This run uses the IHP SG13G2 PDK with a modified .lib file. The gates' delay, capacitance and power values were changed, so the results differ from those of the original IHP SG13G2. The other PDK files (.lef, .gds, wire RC) are unchanged.

==> src/rtl/instruction_loader_if.sv <==
// Byte-stream and instruction-memory write bundle for instruction_loader.
//
// Handshake: this is a valid-only stream with no backpressure. The loader
// accepts i_byte on every rising edge where i_byte_valid=1 while it is in LOAD
// and i_clear=0; there is no ready signal. o_instruction_write is a one-cycle
// strike. o_instruction is valid while the strike is high and holds its value
// until the next word completes.
interface instruction_loader_if #(
  parameter int WORD_SIZE_IN_BYTES = 4,
  parameter int MEM_SIZE_IN_WORDS  = 10
);
  localparam int CW = $clog2(MEM_SIZE_IN_WORDS + 1);

  logic                              i_clear;
  logic                              i_byte_valid;
  logic [7:0]                        i_byte;
  logic                              o_instruction_write;
  logic [WORD_SIZE_IN_BYTES*8-1:0]   o_instruction;
  logic [CW-1:0]                     o_word_count;
  logic                              o_done;
  logic                              o_error;
  logic [7:0]                        o_checksum;

  // Byte source side (UART receiver, testbench driver).
  modport master (
    output i_clear, i_byte_valid, i_byte,
    input  o_instruction_write, o_instruction, o_word_count,
           o_done, o_error, o_checksum
  );

  // Loader side.
  modport slave (
    input  i_clear, i_byte_valid, i_byte,
    output o_instruction_write, o_instruction, o_word_count,
           o_done, o_error, o_checksum
  );
endinterface

==> src/rtl/instruction_loader.sv <==
// instruction_loader: assembles a byte stream into big-endian instruction
// words and strikes them into an instruction memory, one word per strike.
// A session ends in DONE when the all-zero halt word is written, or in ERROR
// when memory fills with a non-zero word. i_clear restarts a session.
//
// Optional feature: define LOADER_CHECKSUM_EN to enable the running XOR
// checksum of accepted bytes on o_checksum; otherwise o_checksum is tied to 0.
//
// WORD_SIZE_IN_BYTES must be at least 2 (the assembly register holds all but
// the final byte of a word).
module instruction_loader #(
  parameter int WORD_SIZE_IN_BYTES = 4,
  parameter int MEM_SIZE_IN_WORDS  = 10
) (
  input  logic                 i_clk,
  input  logic                 i_reset,
  instruction_loader_if.slave  bus,
  output logic [1:0]           o_state
);

  localparam int IW   = WORD_SIZE_IN_BYTES * 8;
  localparam int CW   = $clog2(MEM_SIZE_IN_WORDS + 1);
  localparam int IDXW = (WORD_SIZE_IN_BYTES > 1) ? $clog2(WORD_SIZE_IN_BYTES) : 1;

  typedef enum logic [1:0] {
    ST_LOAD  = 2'd0,
    ST_DONE  = 2'd1,
    ST_ERROR = 2'd2
  } state_t;

  state_t           state_q;
  state_t           state_d;

  logic [IDXW-1:0]  idx_q;
  logic [IW-9:0]    asm_q;
  logic [IW-1:0]    instr_q;
  logic             write_q;
  logic [CW-1:0]    cnt_q;
  logic [CW-1:0]    cnt_next;

  logic             accept;
  logic             last_byte;
  logic [IW-1:0]    full_word;
  logic             word_zero;
  logic             mem_full;

  // A byte is taken only while loading and never in a clear cycle.
  assign accept    = (state_q == ST_LOAD) && bus.i_byte_valid && !bus.i_clear;
  assign last_byte = accept && (idx_q == IDXW'(WORD_SIZE_IN_BYTES - 1));

  // Earlier bytes sit in asm_q, shifted up as each new byte arrives, so the
  // first byte of a word ends up in the most significant position.
  assign full_word = {asm_q, bus.i_byte};
  assign word_zero = (full_word == '0);
  assign cnt_next  = cnt_q + CW'(1);
  assign mem_full  = (cnt_next == CW'(MEM_SIZE_IN_WORDS));

  // State register; reset dominates everything.
  always_ff @(posedge i_clk) begin
    if (!i_reset) begin
      state_q <= ST_LOAD;
    end else begin
      state_q <= state_d;
    end
  end

  // Next state: clear restarts the session; halt beats a full memory.
  always_comb begin
    state_d = state_q;
    if (bus.i_clear) begin
      state_d = ST_LOAD;
    end else if (last_byte) begin
      if (word_zero) begin
        state_d = ST_DONE;
      end else if (mem_full) begin
        state_d = ST_ERROR;
      end
    end
  end

  // Status outputs decoded from the current state.
  always_comb begin
    bus.o_done  = (state_q == ST_DONE);
    bus.o_error = (state_q == ST_ERROR);
    o_state     = state_q;
  end

  // Word assembly, write strike and word counter.
  always_ff @(posedge i_clk) begin
    if (!i_reset) begin
      idx_q   <= '0;
      asm_q   <= '0;
      instr_q <= '0;
      write_q <= 1'b0;
      cnt_q   <= '0;
    end else begin
      // A strike lasts exactly the cycle after the last byte is taken.
      write_q <= last_byte;
      if (bus.i_clear) begin
        // Drop any partial word; a strike already in flight still shows.
        idx_q <= '0;
        asm_q <= '0;
        cnt_q <= '0;
      end else if (accept) begin
        asm_q <= full_word[IW-9:0];
        if (last_byte) begin
          idx_q   <= '0;
          instr_q <= full_word;
          cnt_q   <= cnt_next;
        end else begin
          idx_q <= idx_q + IDXW'(1);
        end
      end
    end
  end

`ifdef LOADER_CHECKSUM_EN
  logic [7:0] csum_q;

  // Running XOR of every byte taken, restarted by reset and clear.
  always_ff @(posedge i_clk) begin
    if (!i_reset) begin
      csum_q <= 8'h00;
    end else if (bus.i_clear) begin
      csum_q <= 8'h00;
    end else if (accept) begin
      csum_q <= csum_q ^ bus.i_byte;
    end
  end

  assign bus.o_checksum = csum_q;
`else
  assign bus.o_checksum = 8'h00;
`endif

  assign bus.o_instruction_write = write_q;
  assign bus.o_instruction       = instr_q;
  assign bus.o_word_count        = cnt_q;

endmodule

==> src/flat_wrapper.sv <==
// flat-port wrapper written by rule: the top's interface ports become plain ports
module instruction_loader_flat 
#(
  parameter int WORD_SIZE_IN_BYTES = 4,
  parameter int MEM_SIZE_IN_WORDS  = 10
)
  (i_clk, i_reset, o_state, bus_i_clear, bus_i_byte_valid, bus_i_byte, bus_o_instruction_write, bus_o_instruction, bus_o_word_count, bus_o_done, bus_o_error, bus_o_checksum);
  instruction_loader_if #(.WORD_SIZE_IN_BYTES(WORD_SIZE_IN_BYTES), .MEM_SIZE_IN_WORDS(MEM_SIZE_IN_WORDS)) bus_i ();
  input  logic i_clk;
  input  logic i_reset;
  output logic [1:0] o_state;
  input wire logic [$bits(bus_i.i_clear)-1:0] bus_i_clear;
  input wire logic [$bits(bus_i.i_byte_valid)-1:0] bus_i_byte_valid;
  input wire logic [$bits(bus_i.i_byte)-1:0] bus_i_byte;
  output wire logic [$bits(bus_i.o_instruction_write)-1:0] bus_o_instruction_write;
  output wire logic [$bits(bus_i.o_instruction)-1:0] bus_o_instruction;
  output wire logic [$bits(bus_i.o_word_count)-1:0] bus_o_word_count;
  output wire logic [$bits(bus_i.o_done)-1:0] bus_o_done;
  output wire logic [$bits(bus_i.o_error)-1:0] bus_o_error;
  output wire logic [$bits(bus_i.o_checksum)-1:0] bus_o_checksum;
  assign bus_i.i_clear = bus_i_clear;
  assign bus_i.i_byte_valid = bus_i_byte_valid;
  assign bus_i.i_byte = bus_i_byte;
  assign bus_o_instruction_write = bus_i.o_instruction_write;
  assign bus_o_instruction = bus_i.o_instruction;
  assign bus_o_word_count = bus_i.o_word_count;
  assign bus_o_done = bus_i.o_done;
  assign bus_o_error = bus_i.o_error;
  assign bus_o_checksum = bus_i.o_checksum;
  instruction_loader #(.WORD_SIZE_IN_BYTES(WORD_SIZE_IN_BYTES), .MEM_SIZE_IN_WORDS(MEM_SIZE_IN_WORDS)) u_core (.i_clk(i_clk), .i_reset(i_reset), .bus(bus_i), .o_state(o_state));
endmodule
==> config.mk <==
export PLATFORM = ihp-sg13g2
export DESIGN_NAME = instruction_loader_flat
export DESIGN_NICKNAME = d
export VERILOG_FILES = /design/src/rtl/instruction_loader_if.sv /design/src/rtl/instruction_loader.sv /design/src/flat_wrapper.sv
export SDC_FILE = /design/constraint.sdc
export NUM_CORES = 1
export LEC_CHECK = 0
export BUFFER_PORTS_ARGS = -buffer_cell sg13g2_buf_2
export CORE_MARGIN = 20
export CORE_UTILIZATION = 54
export DETAILED_ROUTE_END_ITERATION = 7
export HOLD_SLACK_MARGIN = 0.02
export LIB_FILES = /design/modified/sg13g2_stdcell_typ_1p20V_25C.lib
export PLACE_DENSITY = 0.9
export SYNTH_ARGS = -nofsm -noshare
export SYNTH_HDL_FRONTEND = slang
export SYNTH_SLANG_ARGS = --single-unit
==> constraint.sdc <==
create_clock -name i_clk -period 1.15 [get_ports i_clk]
set_input_delay 0.23 -clock i_clk [delete_from_list [all_inputs] [get_ports i_clk]]
set_output_delay 0.23 -clock i_clk [all_outputs]
set_load 0.005 [all_outputs]
==> ihp-sg13g2_excerpts/config.mk <==
# From ihp-sg13g2/config.mk (excerpt)
# The design's config.mk overrides what is set with ?=.
export DONT_USE_CELLS += \
sg13g2_lgcp_1 \
sg13g2_sighold \
sg13g2_slgcp_1 \
sg13g2_dfrbp_2
export CORE_MARGIN ?= 17.5
export PLACE_DENSITY ?= 0.65
export MIN_ROUTING_LAYER    ?= Metal2
export MAX_ROUTING_LAYER    ?= Metal5
==> ihp-sg13g2_excerpts/tech.lef <==
# From ihp-sg13g2/lef/sg13g2_tech.lef (excerpt)
LAYER Metal2
  TYPE ROUTING ;
  DIRECTION VERTICAL ;
  PITCH 0.48 ;
  WIDTH 0.20 ;
END Metal2
LAYER Metal3
  TYPE ROUTING ;
  DIRECTION HORIZONTAL ;
  PITCH 0.42 ;
  WIDTH 0.20 ;
END Metal3
LAYER Metal4
  TYPE ROUTING ;
  DIRECTION VERTICAL ;
  PITCH 0.48 ;
  WIDTH 0.20 ;
END Metal4
LAYER Metal5
  TYPE ROUTING ;
  DIRECTION HORIZONTAL ;
  PITCH 0.42 ;
  WIDTH 0.20 ;
END Metal5
# From ihp-sg13g2/lef/sg13g2_stdcell.lef (excerpt)
SITE CoreSite
  CLASS CORE ;
  SIZE 0.48 BY 3.78 ;
END CoreSite
==> ihp-sg13g2_excerpts/setRC.tcl <==
# From ihp-sg13g2/setRC.tcl (excerpt)
# kohm/um and pF/um, for estimates until the routed wires are extracted.
set_layer_rc -layer Metal2 -resistance 2.53519E-03 -capacitance 1.69121E-04
set_layer_rc -layer Metal3 -resistance 1.54329E-03 -capacitance 1.82832E-04
set_layer_rc -layer Metal4 -resistance 6.31424E-04 -capacitance 1.66454E-04
set_layer_rc -layer Metal5 -resistance 6.84051E-04 -capacitance 8.57431E-05
set_wire_rc -signal -resistance 2.07259E-03 -capacitance 1.73072E-04
set_wire_rc -clock -resistance 2.48603E-03 -capacitance 1.44812E-04
==> ihp-sg13g2_excerpts/modified/cells.lib <==
/* Modified .lib (not the original IHP SG13G2 values) */
/* An excerpt, not the whole library; the values are the modified ones that the flow read. Cells:
   for some kinds of gate, the type with the most total area after synthesis (run 1). It also covers
   part of the worst setup path after layout (run 1). Some of that path's arcs have their delay
   table, with only the index points near the path's slews and loads. Where several tables fit an
   arc's edges, the slowest sets its delay; tables that set no delay on this path are left out.
   Further tables are examples, with their first few index points only. Everything else is left out.
   */
/* /design/modified/sg13g2_stdcell_typ_1p20V_25C.lib (modified) */
library (sg13g2_stdcell_typ_1p20V_25C) {
  delay_model : table_lookup;
  capacitive_load_unit (1,pf);
  leakage_power_unit : "1pW";
  time_unit : "1ns";
  voltage_unit : "1V";
  nom_voltage : 1.2;
  power_lut_template (POWER_7x7ds1) {
    variable_1 : input_transition_time;
    variable_2 : total_output_net_capacitance;
  }
  lu_table_template (TIMING_DELAY_7x7ds1) {
    variable_1 : input_net_transition;
    variable_2 : total_output_net_capacitance;
  }
  power_lut_template (passive_POWER_7x1ds1) {
    variable_1 : input_transition_time;
  }
  cell (sg13g2_a21oi_1) {
    area : 9.072;
    cell_leakage_power : 163.702;
    pin (Y) {
      direction : "output";
      function : "!((A1*A2)+B1)";
      timing () {
        related_pin : "A1";
        timing_sense : negative_unate;
        timing_type : combinational;
        cell_rise (TIMING_DELAY_7x7ds1) {
          index_1 ("0.0186, 0.0966");
          index_2 ("0.001, 0.0234");
          values ( \
            "0.0309607, 0.117944", \
            "0.0479475, 0.139367" \
          );
        }
      }
    }
    pin (A1) {
      direction : "input";
      capacitance : 0.00289336;
      rise_capacitance : 0.00286648;
      fall_capacitance : 0.00292024;
    }
    pin (A2) {
      direction : "input";
      capacitance : 0.00292751;
      rise_capacitance : 0.00297199;
      fall_capacitance : 0.00288303;
    }
    pin (B1) {
      direction : "input";
      capacitance : 0.00276316;
      rise_capacitance : 0.00283085;
      fall_capacitance : 0.00269548;
    }
  }
  cell (sg13g2_and2_1) {
    area : 9.072;
    cell_leakage_power : 228.433;
    pin (X) {
      direction : "output";
      function : "(A*B)";
      timing () {
        related_pin : "B";
        timing_sense : positive_unate;
        timing_type : combinational;
        cell_rise (TIMING_DELAY_7x7ds1) {
          index_1 ("0.0186, 0.0966");
          index_2 ("0.001, 0.0234, 0.039");
          values ( \
            "0.0722817, 0.142501, 0.186963", \
            "0.103818, 0.174842, 0.219361" \
          );
        }
      }
    }
    pin (A) {
      direction : "input";
      capacitance : 0.00239001;
      rise_capacitance : 0.00239171;
      fall_capacitance : 0.0023883;
    }
    pin (B) {
      direction : "input";
      capacitance : 0.00238395;
      rise_capacitance : 0.00243413;
      fall_capacitance : 0.00233378;
    }
  }
  cell (sg13g2_buf_1) {
    area : 7.2576;
    cell_leakage_power : 174.301;
    pin (X) {
      direction : "output";
      function : "A";
    }
    pin (A) {
      direction : "input";
      capacitance : 0.00205968;
      rise_capacitance : 0.00208638;
      fall_capacitance : 0.00203299;
    }
  }
  cell (sg13g2_buf_2) {
    area : 9.072;
    pin (X) {
      direction : "output";
      function : "A";
      timing () {
        related_pin : "A";
        timing_sense : positive_unate;
        timing_type : combinational;
        cell_fall (TIMING_DELAY_7x7ds1) {
          index_1 ("0.0186, 0.0966");
          index_2 ("0.001, 0.0468");
          values ( \
            "0.0476172, 0.095603", \
            "0.0759164, 0.124916" \
          );
        }
      }
    }
    pin (A) {
      direction : "input";
      capacitance : 0.00238353;
      rise_capacitance : 0.00242333;
      fall_capacitance : 0.00234372;
    }
  }
  cell (sg13g2_dfrbpq_1) {
    area : 48.9888;
    cell_leakage_power : 520.726;
    pin (Q) {
      direction : "output";
      function : "IQ";
      timing () {
        related_pin : "CLK";
        timing_sense : non_unate;
        timing_type : rising_edge;
        cell_fall (TIMING_DELAY_7x7ds1) {
          index_1 ("0.0186, 0.0966");
          index_2 ("0.0234, 0.039");
          values ( \
            "0.165203, 0.192547", \
            "0.195014, 0.222466" \
          );
        }
      }
    }
    pin (CLK) {
      direction : "input";
      capacitance : 0.00238192;
      rise_capacitance : 0.00255364;
      fall_capacitance : 0.00218159;
      internal_power () {
        rise_power (passive_POWER_7x1ds1) {
          index_1 ("0.0186, 0.0966, 0.174");
          values ( \
            "0.00905838, 0.00874161, 0.00876326" \
          );
        }
      }
    }
    pin (D) {
      direction : "input";
      capacitance : 0.00122087;
      rise_capacitance : 0.0012122;
      fall_capacitance : 0.00122956;
    }
    pin (RESET_B) {
      direction : "input";
      capacitance : 0.00437453;
      rise_capacitance : 0.00438307;
      fall_capacitance : 0.00436741;
    }
    ff (IQ,IQN) {
      clear : "RESET_B'";
      clocked_on : "CLK";
      next_state : "D";
    }
  }
  cell (sg13g2_inv_1) {
    area : 5.4432;
    cell_leakage_power : 112.146;
    pin (Y) {
      direction : "output";
      function : "!(A)";
      timing () {
        related_pin : "A";
        timing_sense : negative_unate;
        timing_type : combinational;
        cell_rise (TIMING_DELAY_7x7ds1) {
          index_1 ("0.0186, 0.0966");
          index_2 ("0.001, 0.0234");
          values ( \
            "0.0148066, 0.0611258", \
            "0.02868, 0.0917129" \
          );
        }
      }
    }
    pin (A) {
      direction : "input";
      capacitance : 0.00226529;
      rise_capacitance : 0.00230617;
      fall_capacitance : 0.00222441;
    }
  }
  cell (sg13g2_mux2_1) {
    area : 18.144;
    cell_leakage_power : 229.095;
    pin (X) {
      direction : "output";
      function : "(!S*A0)+(S*A1)";
      timing () {
        related_pin : "S";
        timing_sense : negative_unate;
        timing_type : combinational;
        when : "(A0 * !A1)";
        cell_rise (TIMING_DELAY_7x7ds1) {
          index_1 ("0.0966, 0.174");
          index_2 ("0.001, 0.0234");
          values ( \
            "0.0848519, 0.124379", \
            "0.0966566, 0.136169" \
          );
        }
      }
      internal_power () {
        related_pin : "S";
        rise_power (POWER_7x7ds1) {
          index_1 ("0.0186, 0.0966, 0.174");
          index_2 ("0.001, 0.0234");
          values ( \
            "0.0111644, 0.0116326", \
            "0.0110521, 0.0114965", \
            "0.0110137, 0.011371" \
          );
        }
      }
    }
    pin (A0) {
      direction : "input";
      capacitance : 0.00250249;
      rise_capacitance : 0.00254071;
      fall_capacitance : 0.00246427;
    }
    pin (A1) {
      direction : "input";
      capacitance : 0.00259615;
      rise_capacitance : 0.00263421;
      fall_capacitance : 0.00255809;
    }
    pin (S) {
      direction : "input";
      capacitance : 0.00454528;
      rise_capacitance : 0.00458693;
      fall_capacitance : 0.00450363;
    }
  }
  cell (sg13g2_nand2_1) {
    area : 7.2576;
    cell_leakage_power : 108.869;
    pin (Y) {
      direction : "output";
      function : "!(A*B)";
      internal_power () {
        related_pin : "B";
        rise_power (POWER_7x7ds1) {
          index_1 ("0.0186, 0.0966");
          index_2 ("0.001, 0.0234, 0.039");
          values ( \
            "0.00274295, 0.00295042, 0.00291571", \
            "0.00252844, 0.002759, 0.00276631" \
          );
        }
      }
    }
    pin (A) {
      direction : "input";
      capacitance : 0.00242418;
      rise_capacitance : 0.00245922;
      fall_capacitance : 0.00238914;
    }
    pin (B) {
      direction : "input";
      capacitance : 0.00250162;
      rise_capacitance : 0.00260067;
      fall_capacitance : 0.00240257;
    }
  }
  cell (sg13g2_nand4_1) {
    area : 10.8864;
    pin (Y) {
      direction : "output";
      function : "!(A*B*C*D)";
      timing () {
        related_pin : "D";
        timing_sense : negative_unate;
        timing_type : combinational;
        cell_fall (TIMING_DELAY_7x7ds1) {
          index_1 ("0.0186, 0.0966");
          index_2 ("0.001, 0.0234");
          values ( \
            "0.0771494, 0.242628", \
            "0.101178, 0.269686" \
          );
        }
      }
    }
    pin (A) {
      direction : "input";
      capacitance : 0.00241167;
      rise_capacitance : 0.00243807;
      fall_capacitance : 0.00238525;
    }
    pin (B) {
      direction : "input";
      capacitance : 0.00252869;
      rise_capacitance : 0.00260986;
      fall_capacitance : 0.0024475;
    }
    pin (C) {
      direction : "input";
      capacitance : 0.00254442;
      rise_capacitance : 0.00263627;
      fall_capacitance : 0.00245256;
    }
    pin (D) {
      direction : "input";
      capacitance : 0.00251945;
      rise_capacitance : 0.00262187;
      fall_capacitance : 0.00241703;
    }
  }
  cell (sg13g2_nor2_1) {
    area : 7.2576;
    pin (Y) {
      direction : "output";
      function : "!(A+B)";
      timing () {
        related_pin : "B";
        timing_sense : negative_unate;
        timing_type : combinational;
        cell_rise (TIMING_DELAY_7x7ds1) {
          index_1 ("0.0186, 0.0966");
          index_2 ("0.001, 0.0234, 0.039");
          values ( \
            "0.0248106, 0.117519, 0.180584", \
            "0.0408228, 0.142232, 0.205367" \
          );
        }
      }
    }
    pin (A) {
      direction : "input";
      capacitance : 0.00331434;
      rise_capacitance : 0.00328328;
      fall_capacitance : 0.00334541;
    }
    pin (B) {
      direction : "input";
      capacitance : 0.00318178;
      rise_capacitance : 0.00326212;
      fall_capacitance : 0.00310142;
    }
  }
  cell (sg13g2_nor4_1) {
    area : 10.8864;
    cell_leakage_power : 148.645;
    pin (Y) {
      direction : "output";
      function : "!(A+B+C+D)";
    }
    pin (A) {
      direction : "input";
      capacitance : 0.00325556;
      rise_capacitance : 0.00321812;
      fall_capacitance : 0.00329299;
    }
    pin (B) {
      direction : "input";
      capacitance : 0.00327327;
      rise_capacitance : 0.00326332;
      fall_capacitance : 0.00328321;
    }
    pin (C) {
      direction : "input";
      capacitance : 0.00323984;
      rise_capacitance : 0.00325493;
      fall_capacitance : 0.00322474;
    }
    pin (D) {
      direction : "input";
      capacitance : 0.00308752;
      rise_capacitance : 0.00318766;
      fall_capacitance : 0.0029874;
    }
  }
  cell (sg13g2_o21ai_1) {
    area : 9.072;
    cell_leakage_power : 150.702;
    pin (Y) {
      direction : "output";
      function : "!((A1+A2)*B1)";
      timing () {
        related_pin : "A1";
        timing_sense : negative_unate;
        timing_type : combinational;
        cell_rise (TIMING_DELAY_7x7ds1) {
          index_1 ("0.0186, 0.0966");
          index_2 ("0.001, 0.0234, 0.039");
          values ( \
            "0.0568153, 0.190083, 0.281336", \
            "0.0810461, 0.217627, 0.309121" \
          );
        }
      }
    }
    pin (A1) {
      direction : "input";
      capacitance : 0.0034727;
      rise_capacitance : 0.00356811;
      fall_capacitance : 0.00337729;
    }
    pin (A2) {
      direction : "input";
      capacitance : 0.00344082;
      rise_capacitance : 0.00363337;
      fall_capacitance : 0.00324827;
    }
    pin (B1) {
      direction : "input";
      capacitance : 0.00330592;
      rise_capacitance : 0.00339861;
      fall_capacitance : 0.00321323;
    }
  }
  cell (sg13g2_or4_1) {
    area : 14.5152;
    cell_leakage_power : 109.216;
    pin (X) {
      direction : "output";
      function : "(A+B+C+D)";
      timing () {
        related_pin : "A";
        timing_sense : positive_unate;
        timing_type : combinational;
        cell_rise (TIMING_DELAY_7x7ds1) {
          index_1 ("0.0186, 0.0966");
          index_2 ("0.001, 0.0234");
          values ( \
            "0.0668745, 0.135819", \
            "0.109524, 0.178317" \
          );
        }
      }
    }
    pin (A) {
      direction : "input";
      capacitance : 0.00201852;
      rise_capacitance : 0.0020288;
      fall_capacitance : 0.00200825;
    }
    pin (B) {
      direction : "input";
      capacitance : 0.00194778;
      rise_capacitance : 0.00197516;
      fall_capacitance : 0.00192041;
    }
    pin (C) {
      direction : "input";
      capacitance : 0.00192222;
      rise_capacitance : 0.00196199;
      fall_capacitance : 0.00188247;
    }
    pin (D) {
      direction : "input";
      capacitance : 0.00185819;
      rise_capacitance : 0.00193952;
      fall_capacitance : 0.00177685;
    }
  }
  cell (sg13g2_tiehi) {
    area : 7.2576;
    cell_leakage_power : 56.3241;
    pin (L_HI) {
      direction : "output";
      function : "1";
    }
  }
  cell (sg13g2_xnor2_1) {
    area : 14.5152;
    cell_leakage_power : 346.685;
    pin (Y) {
      direction : "output";
      function : "!(A^B)";
      timing () {
        related_pin : "A";
        timing_sense : non_unate;
        timing_type : combinational;
        cell_rise (TIMING_DELAY_7x7ds1) {
          index_1 ("0.0186, 0.0966");
          index_2 ("0.001, 0.0234, 0.039");
          values ( \
            "0.0402531, 0.137947, 0.204497", \
            "0.060634, 0.161751, 0.22857" \
          );
        }
      }
    }
    pin (A) {
      direction : "input";
      capacitance : 0.00477852;
      rise_capacitance : 0.00480673;
      fall_capacitance : 0.00475031;
    }
    pin (B) {
      direction : "input";
      capacitance : 0.00432506;
      rise_capacitance : 0.00434317;
      fall_capacitance : 0.00430696;
    }
  }
}
# results with the modified .lib
# The excerpt's cells in the synthesized netlist (run 1)
# synth_cells_by_type
cell_type,n,total_area_um2
dfrbpq_1,65,3184.3
mux2_1,32,580.6
nand2_1,49,355.6
and2_1,32,290.3
a21oi_1,27,244.9
buf_1,20,145.2
nor4_1,8,87.1
nor2_1,8,58.1
nand4_1,4,43.5
xnor2_1,3,43.5
inv_1,5,27.2
or4_1,1,14.5
o21ai_1,1,9.1
tiehi,1,7.3
types not in the excerpt (12),20,248.6
all cells,276,5339.8

# Worst setup path after layout (run 1), arc by arc
# Loads are pin plus wire capacitance. Wire resistance can move a delay away from a plain table lookup.
# layout_path_start
kind,reg2reg
launch_clock_arrival_ns,0.2349
# layout_path_arcs
cell_type,pins,edges,wire_delay_in_ns,in_slew_ns,fanout,load_pF,cell_delay_ns
dfrbpq_1,CLK->Q,rise->fall,0.0000,0.0226,5,0.0265,0.1718
nor2_1,B->Y,fall->rise,0.0007,0.0689,3,0.0122,0.0840
nand4_1,D->Y,rise->fall,0.0001,0.0841,1,0.0030,0.1127
buf_2,A->X,fall->fall,0.0000,0.0697,8,0.0357,0.1025
buf_1,A->X,fall->fall,0.0002,0.0526,8,0.0550,0.1494
mux2_1,S->X,fall->rise,0.0023,0.1363,1,0.0041,0.0964
and2_1,B->X,rise->rise,0.0000,0.0204,1,0.0037,0.0815
# layout_capture
arrival_ns,1.0366
t_required_ns,1.2949
slack_ns,0.2582

# results with the modified .lib
==> results of run 1 <==
synth_stat cells (all sizes together):
master and number:
tiehi 1, or4 1, nor2b 2, nor4 8, nand4 4, nand2b 2
o21ai 1, tielo 1, buf 24, mux2 32, a21oi 27, or3 1
inv 5, dfrbpq 65, nor2 9, and2 32, xnor2 3, xor2 2
nand3 2, nand2 49, nor3 4, or2 1
routing by layer:
metal | track usage | vias up
Metal2 | 0.188 | 903
Metal5 | 0 | -
Metal4 | 0 | 4
Metal1 | - | 1189
Metal3 | 0.102 | 48
report_power, final:
group / total (µW) / switching (µW) / internal (µW)
sequential: 2530 / 5.24 / 2520
combinational: 110 / 78.3 / 31.5
clock: 1790 / 596 / 1200
worst paths after layout:
check / to / cells after the start
max: u_core.bus.o_instruction[5]$_SDFFE_PN0P_ / 6
min: u_core.asm_q[5]$_SDFFE_PP0P_ / 3
max reg2reg: u_core.bus.o_instruction[5]$_SDFFE_PN0P_ / 6
min reg2reg: u_core.bus.o_word_count[3]$_SDFFE_PP0P_ / 2
state kept, by name (all words and copies together) (netlist names):
name	cells
u_core.bus.o_instruction	32
u_core.idx_q	2
u_core.asm_q	24
u_core.bus.o_instruction_write	1
u_core.o_state	2
u_core.bus.o_word_count	4
tightest hold or removal path, stage by stage:
cell and delay (ps):
sg13g2_buf_2 50, sg13g2_nand2_1 30, sg13g2_a21oi_1 30
layout make-up:
class	instances	share of cell area
Sequential cell	65	0.469
Multi-Input combinational cell	180	0.278
Timing Repair Buffer	74	0.0933
Tie cell	73	0.0781
Clock buffer	32	0.0778
Inverter	5	0.00401
logic make-up (layout without fill, tap and decap cells):
| group | Yosys count | count (layout) | synth area share |
|---|---|---|---|
| AOI/OAI and AO/OA | 28 | 28 | 0.0476 |
| buffers and inverters | 29 | 111 | 0.0483 |
| DFF | 65 | 65 | 0.596 |
| xor gates and xnor gates | 5 | 5 | 0.0136 |
| muxes | 32 | 32 | 0.109 |
| and+or+nand+nor | 115 | 115 | 0.183 |
| other | 2 | 73 | 0.00272 |
stage by stage:
| stage | power (µW) | hold WS (ps) |
|---|---|---|
| 2_1_floorplan | 2620 | 217 |
| 5_1_grt | 4560 | 109 |
| 6_report | 4430 | 133 |
| 3_5_place_dp | 2650 | 227 |
| 4_1_cts | 4450 | 120 |
| 3_3_place_gp | 2650 | 226 |
cell usage in the layout, fill, tap and decap left out, drive strengths merged:
master / n
inv: 5
nor3: 4
or4: 1
and2: 32
nor2: 9
nand3: 2
or2: 1
xnor2: 3
nand2b: 2
nor2b: 2
dfrbpq: 65
nor4: 8
buf: 106
xor2: 2
nand2: 49
tiehi: 65
nand4: 4
o21ai: 1
mux2: 32
or3: 1
a21oi: 27
tielo: 8
==> impl_metrics.prom, run 1 <==
# TYPE chip_impl_metric gauge
chip_impl_info{name="run_status",value="finished with violations"} 1
chip_impl_info{name="failing_checks",value="fanout limit"} 1
chip_impl_metric{name="die_height",unit="µm"} 139
chip_impl_metric{name="seqCellArea",unit="mm²"} 0.00318
chip_impl_info{name="hold_class",value="in2reg"} 1
chip_impl_metric{name="first_global_vias",unit=""} 2203
chip_impl_metric{name="route.antenna.remaining_nets",unit=""} 0
chip_impl_metric{name="totalNegativeSetupSlack",unit="ps"} 0
chip_impl_metric{name="final_routed_drc_violation_total",unit=""} 0
chip_impl_metric{name="nFillCells",unit=""} 415
chip_impl_info{name="timing.setup.critical_path_class",value="reg2reg"} 1
chip_impl_metric{name="final_cell_count_no_fill",unit=""} 429
chip_impl_info{name="rsz0062_at_grt",value="false"} 1
chip_impl_metric{name="tritoncts_num_sinks",unit=""} 65
chip_impl_metric{name="floorplan.initialDensity",unit=""} 0.571
chip_impl_info{name="highest-signal-layer",value="Metal5"} 1
chip_impl_info{name="synth_top_cells_by_area",value="sg13g2_dfrbpq_1 60%, sg13g2_mux2_1 11%, sg13g2_nand2_1 6.7%"} 1
chip_impl_metric{name="place_inst",unit=""} 397
chip_impl_metric{name="cts-hold-fix-buffers",unit=""} 0
chip_impl_metric{name="ys_ff_latch",unit=""} 65
chip_impl_metric{name="drt_wl_total",unit="mm"} 9.47
chip_impl_metric{name="finalHoldViolCount",unit=""} 0
chip_impl_metric{name="nets",unit=""} 428
chip_impl_info{name="reg2reg_from",value="u_core.o_state[0]$_SDFFE_PP0P_"} 1
chip_impl_metric{name="worst_ep_required_time",unit="ps"} 1290
chip_impl_info{name="cp_cell_sequence",value="nor2_1 > nand4_1 > buf_2 > buf_1 > mux2_1 > and2_1"} 1
chip_impl_metric{name="timing.final.crit_share",unit=""} 0.775
chip_impl_metric{name="drive_above_1_share",unit=""} 0.203
chip_impl_metric{name="worstPathMaxFanout",unit=""} 8
chip_impl_metric{name="average_detailed_routed_wire_length_per_instance",unit="µm"} 22.1
chip_impl_metric{name="rows",unit=""} 25
chip_impl_metric{name="timing_worst_slew_pin_value",unit="ps"} 181
chip_impl_metric{name="finalInstanceArea",unit="mm²"} 0.00679
chip_impl_metric{name="slew_viol_final",unit=""} 0
chip_impl_metric{name="layout_setup_ws",unit="ps"} 258
chip_impl_info{name="crit_path_top_delay_cell",value="sg13g2_dfrbpq_1"} 1
chip_impl_metric{name="numCtsBuffers",unit=""} 17
chip_impl_metric{name="overflow",unit=""} 0
chip_impl_metric{name="metal2Wirelength",unit="mm"} 5.44
chip_impl_metric{name="ff2ff_setup_slack",unit="ps"} 260
chip_impl_metric{name="finalClockSkew",unit="ps"} 5.19
chip_impl_metric{name="die-width",unit="µm"} 139
chip_impl_info{name="synth_area_leader_cell",value="sg13g2_dfrbpq_1"} 1
chip_impl_metric{name="clock_latency",unit="ps"} 240
chip_impl_metric{name="grt_first_pass_wirelength",unit="mm"} 14.9
chip_impl_metric{name="post_place_cell_area",unit="mm²"} 0.00626
chip_impl_metric{name="fanout_violations",unit=""} 1
chip_impl_metric{name="critical_path.max_stage_delay",unit="ps"} 170
chip_impl_info{name="tritoncts",value="built"} 1
chip_impl_metric{name="groute.usage.overall",unit=""} 0.0698
chip_impl_metric{name="gp_routability_congestion",unit=""} 0.520
chip_impl_metric{name="viasPerCell",unit=""} 5.00
chip_impl_metric{name="route.vias.total",unit=""} 2144
chip_impl_metric{name="hpwl",unit="mm"} 7.48
chip_impl_metric{name="boundaryPins",unit=""} 61
chip_impl_metric{name="postSynthCellCount",unit=""} 276
chip_impl_metric{name="drt_first_pass_iters",unit=""} 5
chip_impl_metric{name="floorplan.die_area",unit="mm²"} 0.0194
chip_impl_info{name="critPathTopFamily",value="simple AND/OR/NAND/NOR gates"} 1
chip_impl_metric{name="synth_largest_type_area_fraction",unit=""} 0.596
chip_impl_metric{name="antenna_cells_inserted",unit=""} 0
chip_impl_metric{name="pin_count_of_the_biggest_net_entering_global_routing",unit=""} 17
chip_impl_metric{name="wl_metal3",unit="mm"} 3.85
chip_impl_metric{name="synth_cell_types",unit=""} 26
chip_impl_info{name="cp-startpoint",value="u_core.o_state[0]$_SDFFE_PP0P_"} 1
chip_impl_metric{name="syn_area",unit="mm²"} 0.00534
chip_impl_metric{name="power_density",unit="mW/mm²"} 653
chip_impl_metric{name="postSynthAreaPerCell",unit="µm²"} 19.3
chip_impl_info{name="end_kind",value="flop"} 1
chip_impl_metric{name="cts_setup_buffers",unit=""} 0
chip_impl_metric{name="yosysWarnings",unit=""} 1
chip_impl_metric{name="nWellTaps",unit=""} 0
chip_impl_info{name="worst_setup_path_start_kind",value="flop"} 1
chip_impl_metric{name="setup_violations",unit=""} 0
chip_impl_metric{name="finish.utilization",unit=""} 0.726
chip_impl_metric{name="ir_worst_vdd",unit="mV"} 7.37
chip_impl_metric{name="p_r_area_growth_vs_syn",unit="%"} 27.1
chip_impl_metric{name="metal4_length",unit="µm"} 162
chip_impl_metric{name="clock_tree.htree_level_count",unit=""} 4
chip_impl_metric{name="multiInputGateArea",unit="mm²"} 0.00188
chip_impl_metric{name="synth_sequential_area_ratio",unit=""} 0.596
chip_impl_info{name="cts_root_buf",value="sg13g2_buf_4"} 1
chip_impl_metric{name="arrival",unit="ps"} 1040
chip_impl_metric{name="relSlewSlack",unit=""} 0.928
chip_impl_metric{name="count_of_buffering_cells_on_the_critical_path_with_inverters_included",unit=""} 2
chip_impl_metric{name="min_period",unit="ps"} 892
chip_impl_metric{name="placeableCoreArea",unit="mm²"} 0.00934
chip_impl_metric{name="place.port_buffers",unit=""} 52
chip_impl_metric{name="first_iter_violations",unit=""} 94
chip_impl_metric{name="clkSlewWorstSetupHoldPaths",unit="ps"} 20
chip_impl_metric{name="maxCapViolations",unit=""} 0
chip_impl_metric{name="antenna_found_initial",unit=""} 0
chip_impl_metric{name="fmax",unit="MHz"} 1120
chip_impl_metric{name="placement.setup.worst_slack",unit="ps"} 171
chip_impl_metric{name="post_cts.resized_instances",unit=""} 0
chip_impl_metric{name="static_leakage",unit="µW"} 0.221
chip_impl_metric{name="cts_max_path_buffers",unit=""} 2
chip_impl_info{name="hp-start",value="bus_i_byte[5]"} 1
(Power assumes the default switching activity.)
==> run 2: changes to the inputs <==
--- a/config.mk
+++ b/config.mk
@@ -7,11 +7,11 @@
 export LEC_CHECK = 0
 export BUFFER_PORTS_ARGS = -buffer_cell sg13g2_buf_2
 export CORE_MARGIN = 20
-export CORE_UTILIZATION = 54
+export CORE_UTILIZATION = 50
 export DETAILED_ROUTE_END_ITERATION = 7
 export HOLD_SLACK_MARGIN = 0.02
 export LIB_FILES = /design/modified/sg13g2_stdcell_typ_1p20V_25C.lib
-export PLACE_DENSITY = 0.9
+export PLACE_DENSITY = 0.88
 export SYNTH_ARGS = -nofsm -noshare
 export SYNTH_HDL_FRONTEND = slang
 export SYNTH_SLANG_ARGS = --single-unit
==> constraint.sdc (replaced) <==
create_clock -name i_clk -period 0.8 [get_ports i_clk]
set_input_delay 0.16 -clock i_clk [delete_from_list [all_inputs] [get_ports i_clk]]
set_output_delay 0.16 -clock i_clk [all_outputs]
set_load 0.005 [all_outputs]
# results with the modified .lib
==> impl_metrics.prom, run 2 (synthesis gave the netlist of run 1 again) <==
# TYPE chip_impl_metric gauge
chip_impl_info{name="run_status",value="finished with violations"} 1
chip_impl_info{name="failing_checks",value="fanout limit"} 1
chip_impl_metric{name="grt_first_pass_wirelength",unit="mm"} 16.9
chip_impl_metric{name="setup_violations",unit=""} 0
chip_impl_metric{name="ir_worst_vdd",unit="mV"} 7.51
chip_impl_info{name="cp-startpoint",value="u_core.o_state[0]$_SDFFE_PP0P_"} 1
chip_impl_info{name="timing.setup.critical_path_class",value="reg2reg"} 1
chip_impl_metric{name="clkSlewWorstSetupHoldPaths",unit="ps"} 20
chip_impl_metric{name="rr_worst_depth",unit=""} 5
chip_impl_metric{name="overflow",unit=""} 0
chip_impl_metric{name="average_detailed_routed_wire_length_per_instance",unit="µm"} 23.6
chip_impl_metric{name="cts-hold-fix-buffers",unit=""} 0
chip_impl_info{name="highest_count_cells_in_the_layout_ignoring_fill_and_taps",value="81 x sg13g2_buf_2, 65 x sg13g2_tiehi, 64 x sg13g2_dfrbpq_1"} 1
chip_impl_info{name="worstSetupEndpoint",value="u_core.bus.o_word_count[3]$_SDFFE_PP0P_"} 1
chip_impl_metric{name="final_routed_drc_violation_total",unit=""} 0
chip_impl_metric{name="place.port_buffers",unit=""} 52
chip_impl_metric{name="final_cell_count_no_fill",unit=""} 475
chip_impl_metric{name="post_place_cell_area",unit="mm²"} 0.00665
chip_impl_metric{name="groute.usage.overall",unit=""} 0.0774
chip_impl_metric{name="first_iter_violations",unit=""} 126
chip_impl_metric{name="drive_above_1_share",unit=""} 0.234
chip_impl_metric{name="tritoncts_num_sinks",unit=""} 65
chip_impl_metric{name="maxCapViolations",unit=""} 0
chip_impl_metric{name="antenna_cells_inserted",unit=""} 0
chip_impl_metric{name="finalInstanceArea",unit="mm²"} 0.00728
chip_impl_metric{name="drt_wl_total",unit="mm"} 11.2
chip_impl_metric{name="pin_count_of_the_biggest_net_entering_global_routing",unit=""} 17
chip_impl_metric{name="slew_viol_final",unit=""} 0
chip_impl_metric{name="boundaryPins",unit=""} 61
chip_impl_info{name="rsz0062_at_grt",value="true"} 1
chip_impl_info{name="tritoncts",value="built"} 1
chip_impl_metric{name="route.vias.total",unit=""} 2414
chip_impl_metric{name="viasPerCell",unit=""} 5.08
chip_impl_metric{name="cts_max_path_buffers",unit=""} 2
chip_impl_metric{name="timing_worst_slew_pin_value",unit="ps"} 201
chip_impl_metric{name="finalClockSkew",unit="ps"} 2.20
chip_impl_metric{name="timing.final.crit_share",unit=""} 0.993
chip_impl_metric{name="nWellTaps",unit=""} 0
chip_impl_metric{name="clock_latency",unit="ps"} 240
chip_impl_info{name="hold_class",value="in2reg"} 1
chip_impl_metric{name="numCtsBuffers",unit=""} 17
chip_impl_metric{name="worstPathMaxFanout",unit=""} 4
chip_impl_metric{name="finish.utilization",unit=""} 0.721
chip_impl_info{name="reg2reg_from",value="u_core.o_state[0]$_SDFFE_PP0P_"} 1
chip_impl_metric{name="first_global_vias",unit=""} 2527
chip_impl_metric{name="die_height",unit="µm"} 143
chip_impl_metric{name="route.antenna.remaining_nets",unit=""} 0
chip_impl_metric{name="rows",unit=""} 26
chip_impl_metric{name="final_hold_slack",unit="ps"} 70.0
chip_impl_metric{name="total_power",unit="µW"} 6430
chip_impl_metric{name="fmax",unit="MHz"} 1260
chip_impl_metric{name="finalHoldViolCount",unit=""} 0
chip_impl_metric{name="ff2ff_setup_slack",unit="ps"} 6
chip_impl_metric{name="power_density",unit="mW/mm²"} 884
chip_impl_metric{name="worst_ep_required_time",unit="ps"} 950
chip_impl_info{name="cts_root_buf",value="sg13g2_buf_4"} 1
chip_impl_metric{name="place_inst",unit=""} 438
chip_impl_metric{name="static_leakage",unit="µW"} 0.249
chip_impl_metric{name="floorplan.die_area",unit="mm²"} 0.0205
chip_impl_metric{name="fanout_violations",unit=""} 1
chip_impl_info{name="worst_r2r_endpoint",value="u_core.bus.o_word_count[3]$_SDFFE_PP0P_"} 1
chip_impl_metric{name="relSlewSlack",unit=""} 0.920
chip_impl_metric{name="drt_first_pass_iters",unit=""} 4
chip_impl_info{name="end_kind",value="flop"} 1
chip_impl_metric{name="clock_tree.htree_level_count",unit=""} 4
chip_impl_metric{name="p_r_area_growth_vs_syn",unit="%"} 36.3
chip_impl_metric{name="die-width",unit="µm"} 143
chip_impl_metric{name="arrival",unit="ps"} 940
chip_impl_metric{name="antenna_found_initial",unit=""} 0
chip_impl_info{name="worst_setup_path_start_kind",value="flop"} 1
chip_impl_metric{name="placeableCoreArea",unit="mm²"} 0.0101
chip_impl_metric{name="largest_register_ff_count",unit=""} 32
chip_impl_metric{name="gp_routability_congestion",unit=""} 0.518
chip_impl_metric{name="hpwl",unit="mm"} 8.55
chip_impl_metric{name="min_period",unit="ps"} 794
chip_impl_metric{name="nets",unit=""} 474
chip_impl_info{name="layout.cells.most_common",value="sg13g2_buf_2"} 1
chip_impl_metric{name="floorplan.initialDensity",unit=""} 0.529
[run 2: cell types whose count changed in the layout (fill, tap and decap cells not counted), sizes merged]
cell / change
buf: +46
[run 2: through the flow]
step / TNS [ps] / worst slack, ps
after CTS: 0 / 2.45
after global placement: -1310 / -52.1
after floorplan: 0 / 81.7
final: 0 / 5.95
after detailed placement: -2340 / -97.2
after global routing: -174 / -26.2
[run 2: routing by layer]
metal	wire (µm)	track usage
Metal4	392	0
Metal3	4330	0.111
Metal5	0	0
Metal2	6470	0.211
[run 2: final cells by class]
cell class	instances	area [µm²]
clock buffer	32	528
multi-input combinational	180	1900
tie	73	530
sequential	65	3190
inverter	5	27.2
timing repair buffer	120	1110
fill	438	2820
[run 2: where the power goes]
part / internal, µW / switching [µW] / total (µW)
Combinational: 67.9 / 130 / 198
Clock: 1720 / 881 / 2600
Sequential: 3630 / 5.77 / 3630
Total: 5410 / 1020 / 6430
[run 2: how the worst min path moves through the flow]
stage | startpoint | depth (start not counted) | end | slack (ps)
after floorplan | u_core.asm_q[19]$_SDFFE_PP0P_ | 2 | u_core.asm_q[19]$_SDFFE_PP0P_ | 220
after global placement | u_core.bus.o_word_count[3]$_SDFFE_PP0P_ | 2 | u_core.bus.o_word_count[3]$_SDFFE_PP0P_ | 220
after detailed placement | u_core.asm_q[20]$_SDFFE_PP0P_ | 2 | u_core.asm_q[20]$_SDFFE_PP0P_ | 230
after CTS | bus_i_byte[3] | 3 | u_core.asm_q[3]$_SDFFE_PP0P_ | 60
after global routing | bus_i_byte[3] | 3 | u_core.asm_q[3]$_SDFFE_PP0P_ | 50
final | bus_i_byte[3] | 3 | u_core.asm_q[3]$_SDFFE_PP0P_ | 70
[run 2: worst max-delay path, stage by stage (launching register included)]
cell	delay (ps)
sg13g2_dfrbpq_1	140
sg13g2_buf_2	70
sg13g2_or2_1	130
sg13g2_or4_1	220
sg13g2_o21ai_1	100
sg13g2_a21oi_1	50
[run 2: timing repair]
action / CTS / global route
setup buffers: 2 / 3
setup endpoints to repair: 31 / 33
gates resized for setup: 0 / 11
pin swaps: 2 / 0
==> run 3: changes to the inputs <==
--- a/config.mk
+++ b/config.mk
@@ -7,11 +7,12 @@
 export LEC_CHECK = 0
 export BUFFER_PORTS_ARGS = -buffer_cell sg13g2_buf_2
 export CORE_MARGIN = 20
-export CORE_UTILIZATION = 50
+export CORE_UTILIZATION = 51
+export CTS_BUF_LIST = sg13g2_buf_4
 export DETAILED_ROUTE_END_ITERATION = 7
 export HOLD_SLACK_MARGIN = 0.02
 export LIB_FILES = /design/modified/sg13g2_stdcell_typ_1p20V_25C.lib
-export PLACE_DENSITY = 0.88
+export PLACE_DENSITY = 0.89
 export SYNTH_ARGS = -nofsm -noshare
 export SYNTH_HDL_FRONTEND = slang
 export SYNTH_SLANG_ARGS = --single-unit
# results with the modified .lib
==> impl_metrics.prom, run 3 (synthesis gave the netlist of run 1 again) <==
# TYPE chip_impl_metric gauge
chip_impl_info{name="run_status",value="finished with violations"} 1
chip_impl_info{name="failing_checks",value="fanout limit"} 1
chip_impl_metric{name="first_iter_violations",unit=""} 123
chip_impl_metric{name="total_power",unit="µW"} 5340
chip_impl_metric{name="numCtsBuffers",unit=""} 17
chip_impl_metric{name="finalHoldViolCount",unit=""} 0
chip_impl_metric{name="route.vias.total",unit=""} 2349
chip_impl_info{name="worst_setup_path_start_kind",value="flop"} 1
chip_impl_metric{name="hpwl",unit="mm"} 8.05
chip_impl_info{name="highest_count_cells_in_the_layout_ignoring_fill_and_taps",value="65 x sg13g2_tiehi, 62 x sg13g2_dfrbpq_1, 58 x sg13g2_buf_2"} 1
chip_impl_info{name="cp_cell_sequence",value="buf_2 > or2_1 > or4_1 > o21ai_1 > a21oi_1"} 1
chip_impl_metric{name="crit_cells",unit=""} 5
chip_impl_metric{name="wl_metal3",unit="mm"} 4.15
chip_impl_metric{name="finish.utilization",unit=""} 0.702
chip_impl_metric{name="power_density",unit="mW/mm²"} 760
chip_impl_metric{name="drt_wl_total",unit="mm"} 10.4
chip_impl_metric{name="min_period",unit="ps"} 787
chip_impl_metric{name="count_of_buffering_cells_on_the_critical_path_with_inverters_included",unit=""} 1
chip_impl_metric{name="boundaryPins",unit=""} 61
chip_impl_metric{name="nets",unit=""} 468
chip_impl_info{name="cts_root_buf",value="sg13g2_buf_4"} 1
chip_impl_metric{name="critical_path.max_stage_delay",unit="ps"} 220
chip_impl_metric{name="post_place_cell_area",unit="mm²"} 0.00659
chip_impl_metric{name="worstPathMaxFanout",unit=""} 5
chip_impl_metric{name="metal4_length",unit="µm"} 215
chip_impl_metric{name="pin_count_of_the_biggest_net_entering_global_routing",unit=""} 17
chip_impl_metric{name="rr_worst_depth",unit=""} 5
chip_impl_metric{name="p_r_area_growth_vs_syn",unit="%"} 31.5
chip_impl_info{name="hp-start",value="bus_i_byte[4]"} 1
chip_impl_metric{name="fmax",unit="MHz"} 1270
chip_impl_metric{name="relSlewSlack",unit=""} 0.940
chip_impl_metric{name="finalInstanceArea",unit="mm²"} 0.00702
chip_impl_metric{name="final_hold_slack",unit="ps"} 108
chip_impl_metric{name="average_detailed_routed_wire_length_per_instance",unit="µm"} 22.2
chip_impl_metric{name="placeableCoreArea",unit="mm²"} 0.0100
chip_impl_metric{name="drive_above_1_share",unit=""} 0.196
chip_impl_metric{name="die_height",unit="µm"} 142
chip_impl_metric{name="groute.usage.overall",unit=""} 0.0715
chip_impl_metric{name="worst_ep_required_time",unit="ps"} 910
chip_impl_metric{name="floorplan.die_area",unit="mm²"} 0.0203
chip_impl_info{name="worst_r2r_endpoint",value="u_core.bus.o_word_count[3]$_SDFFE_PP0P_"} 1
chip_impl_metric{name="first_global_vias",unit=""} 2372
chip_impl_metric{name="metal2Wirelength",unit="mm"} 6.02
chip_impl_metric{name="timing_worst_slew_pin_value",unit="ps"} 151
chip_impl_metric{name="rows",unit=""} 26
chip_impl_metric{name="route.antenna.remaining_nets",unit=""} 0
chip_impl_metric{name="maxCapViolations",unit=""} 0
chip_impl_metric{name="clock_latency",unit="ps"} 210
chip_impl_metric{name="clkSlewWorstSetupHoldPaths",unit="ps"} 30
chip_impl_metric{name="final_routed_drc_violation_total",unit=""} 0
chip_impl_info{name="end_kind",value="flop"} 1
chip_impl_info{name="critPathTopFamily",value="simple AND/OR/NAND/NOR gates"} 1
chip_impl_metric{name="tritoncts_num_sinks",unit=""} 65
chip_impl_metric{name="fanout_violations",unit=""} 1
chip_impl_metric{name="ir_worst_vdd",unit="mV"} 7.71
chip_impl_info{name="tritoncts",value="built"} 1
chip_impl_info{name="hold_class",value="in2reg"} 1
chip_impl_metric{name="slew_viol_final",unit=""} 0
chip_impl_metric{name="finalClockSkew",unit="ps"} 6.07
chip_impl_info{name="timing.setup.critical_path_class",value="reg2reg"} 1
chip_impl_metric{name="largest_register_ff_count",unit=""} 32
chip_impl_metric{name="cts_max_path_buffers",unit=""} 2
chip_impl_metric{name="viasPerCell",unit=""} 5.01
chip_impl_info{name="crit_path_top_delay_cell",value="sg13g2_or4_1"} 1
chip_impl_metric{name="holdPathStages",unit=""} 3
chip_impl_metric{name="nWellTaps",unit=""} 0
chip_impl_info{name="reg2reg_from",value="u_core.o_state[1]$_SDFFE_PP0P_"} 1
chip_impl_metric{name="ff2ff_setup_slack",unit="ps"} 10
chip_impl_metric{name="floorplan.initialDensity",unit=""} 0.534
chip_impl_metric{name="setup_violations",unit=""} 0
chip_impl_metric{name="totalNegativeSetupSlack",unit="ps"} 0
chip_impl_metric{name="antenna_cells_inserted",unit=""} 0
chip_impl_metric{name="grt_first_pass_wirelength",unit="mm"} 15.5
chip_impl_metric{name="clock_tree.htree_level_count",unit=""} 4
chip_impl_metric{name="overflow",unit=""} 0
chip_impl_metric{name="static_leakage",unit="µW"} 0.245
chip_impl_metric{name="drt_first_pass_iters",unit=""} 4
chip_impl_metric{name="place.port_buffers",unit=""} 52
chip_impl_metric{name="die-width",unit="µm"} 142
chip_impl_metric{name="arrival",unit="ps"} 900
chip_impl_info{name="min_delay_worst_endpoint",value="u_core.asm_q[4]$_SDFFE_PP0P_"} 1
chip_impl_metric{name="antenna_found_initial",unit=""} 0
chip_impl_info{name="rsz0062_at_grt",value="true"} 1
chip_impl_metric{name="timing.final.crit_share",unit=""} 0.983
chip_impl_info{name="layout.cells.most_common",value="sg13g2_tiehi"} 1
chip_impl_metric{name="gp_routability_congestion",unit=""} 0.530
## run 3: where the power goes
group	switching (µW)	internal, µW
registers	7.02	3620
logic	125	66.8
clock network	738	779
total	870	4470
## run 3: worst reg2reg max path: stages, from the launching register on
cell             delay [ps]
sg13g2_dfrbpq_1         140
sg13g2_buf_2             70
sg13g2_or2_1            140
sg13g2_or4_1            220
sg13g2_o21ai_1           80
sg13g2_a21oi_1           40
## run 3: layout make-up
type                       instances  area, µm²
sequential                        65       3190
fill                             463       2980
multi-input combinational        180       1930
timing repair buffer             114       1020
inverter                           5       27.2
clock inverter                    15       81.6
clock buffer                      17        247
tie                               73        530
## run 3: per-stage QoR
step	worst slack, ps	cells
after floorplan	81.7	347
after global placement	-44.0	431
after detailed placement	-69.4	431
after CTS	12.4	464
after global routing	-27.4	469
final	13.2	469
## run 3: how the worst max path moves through the flow
stage | from | to | slack [ps]
after CTS | u_core.o_state[1]$_SDFFE_PP0P_ | u_core.bus.o_instruction[8]$_SDFFE_PN0P_ | 10
after global placement | bus_i_byte_valid | u_core.bus.o_instruction[23]$_SDFFE_PN0P_ | -40
after floorplan | u_core.o_state[1]$_SDFFE_PP0P_ | u_core.bus.o_instruction[10]$_SDFFE_PN0P_ | 80
after detailed placement | bus_i_byte_valid | u_core.bus.o_instruction[20]$_SDFFE_PN0P_ | -70
final | u_core.o_state[1]$_SDFFE_PP0P_ | u_core.bus.o_word_count[3]$_SDFFE_PP0P_ | 10
after global routing | u_core.o_state[0]$_SDFFE_PP0P_ | u_core.bus.o_word_count[3]$_SDFFE_PP0P_ | -30
## run 3: repair_timing
item | 4_1_cts | 5_1_grt
setup buffers | 1 | 5
gates resized for setup | 2 | 9
pin swaps | 2 | 1
hold buffers | 0 | 0
endpoints found under the setup margin | 22 | 37
## run 3: metal layers
metal / vias up / global-route usage / share of wire
Metal2: 1032 / 0.193 / 0.58
Metal1: 1267 / - / -
Metal5: - / 0 / 0
Metal4: 0 / 0 / 0.021
Metal3: 50 / 0.104 / 0.40
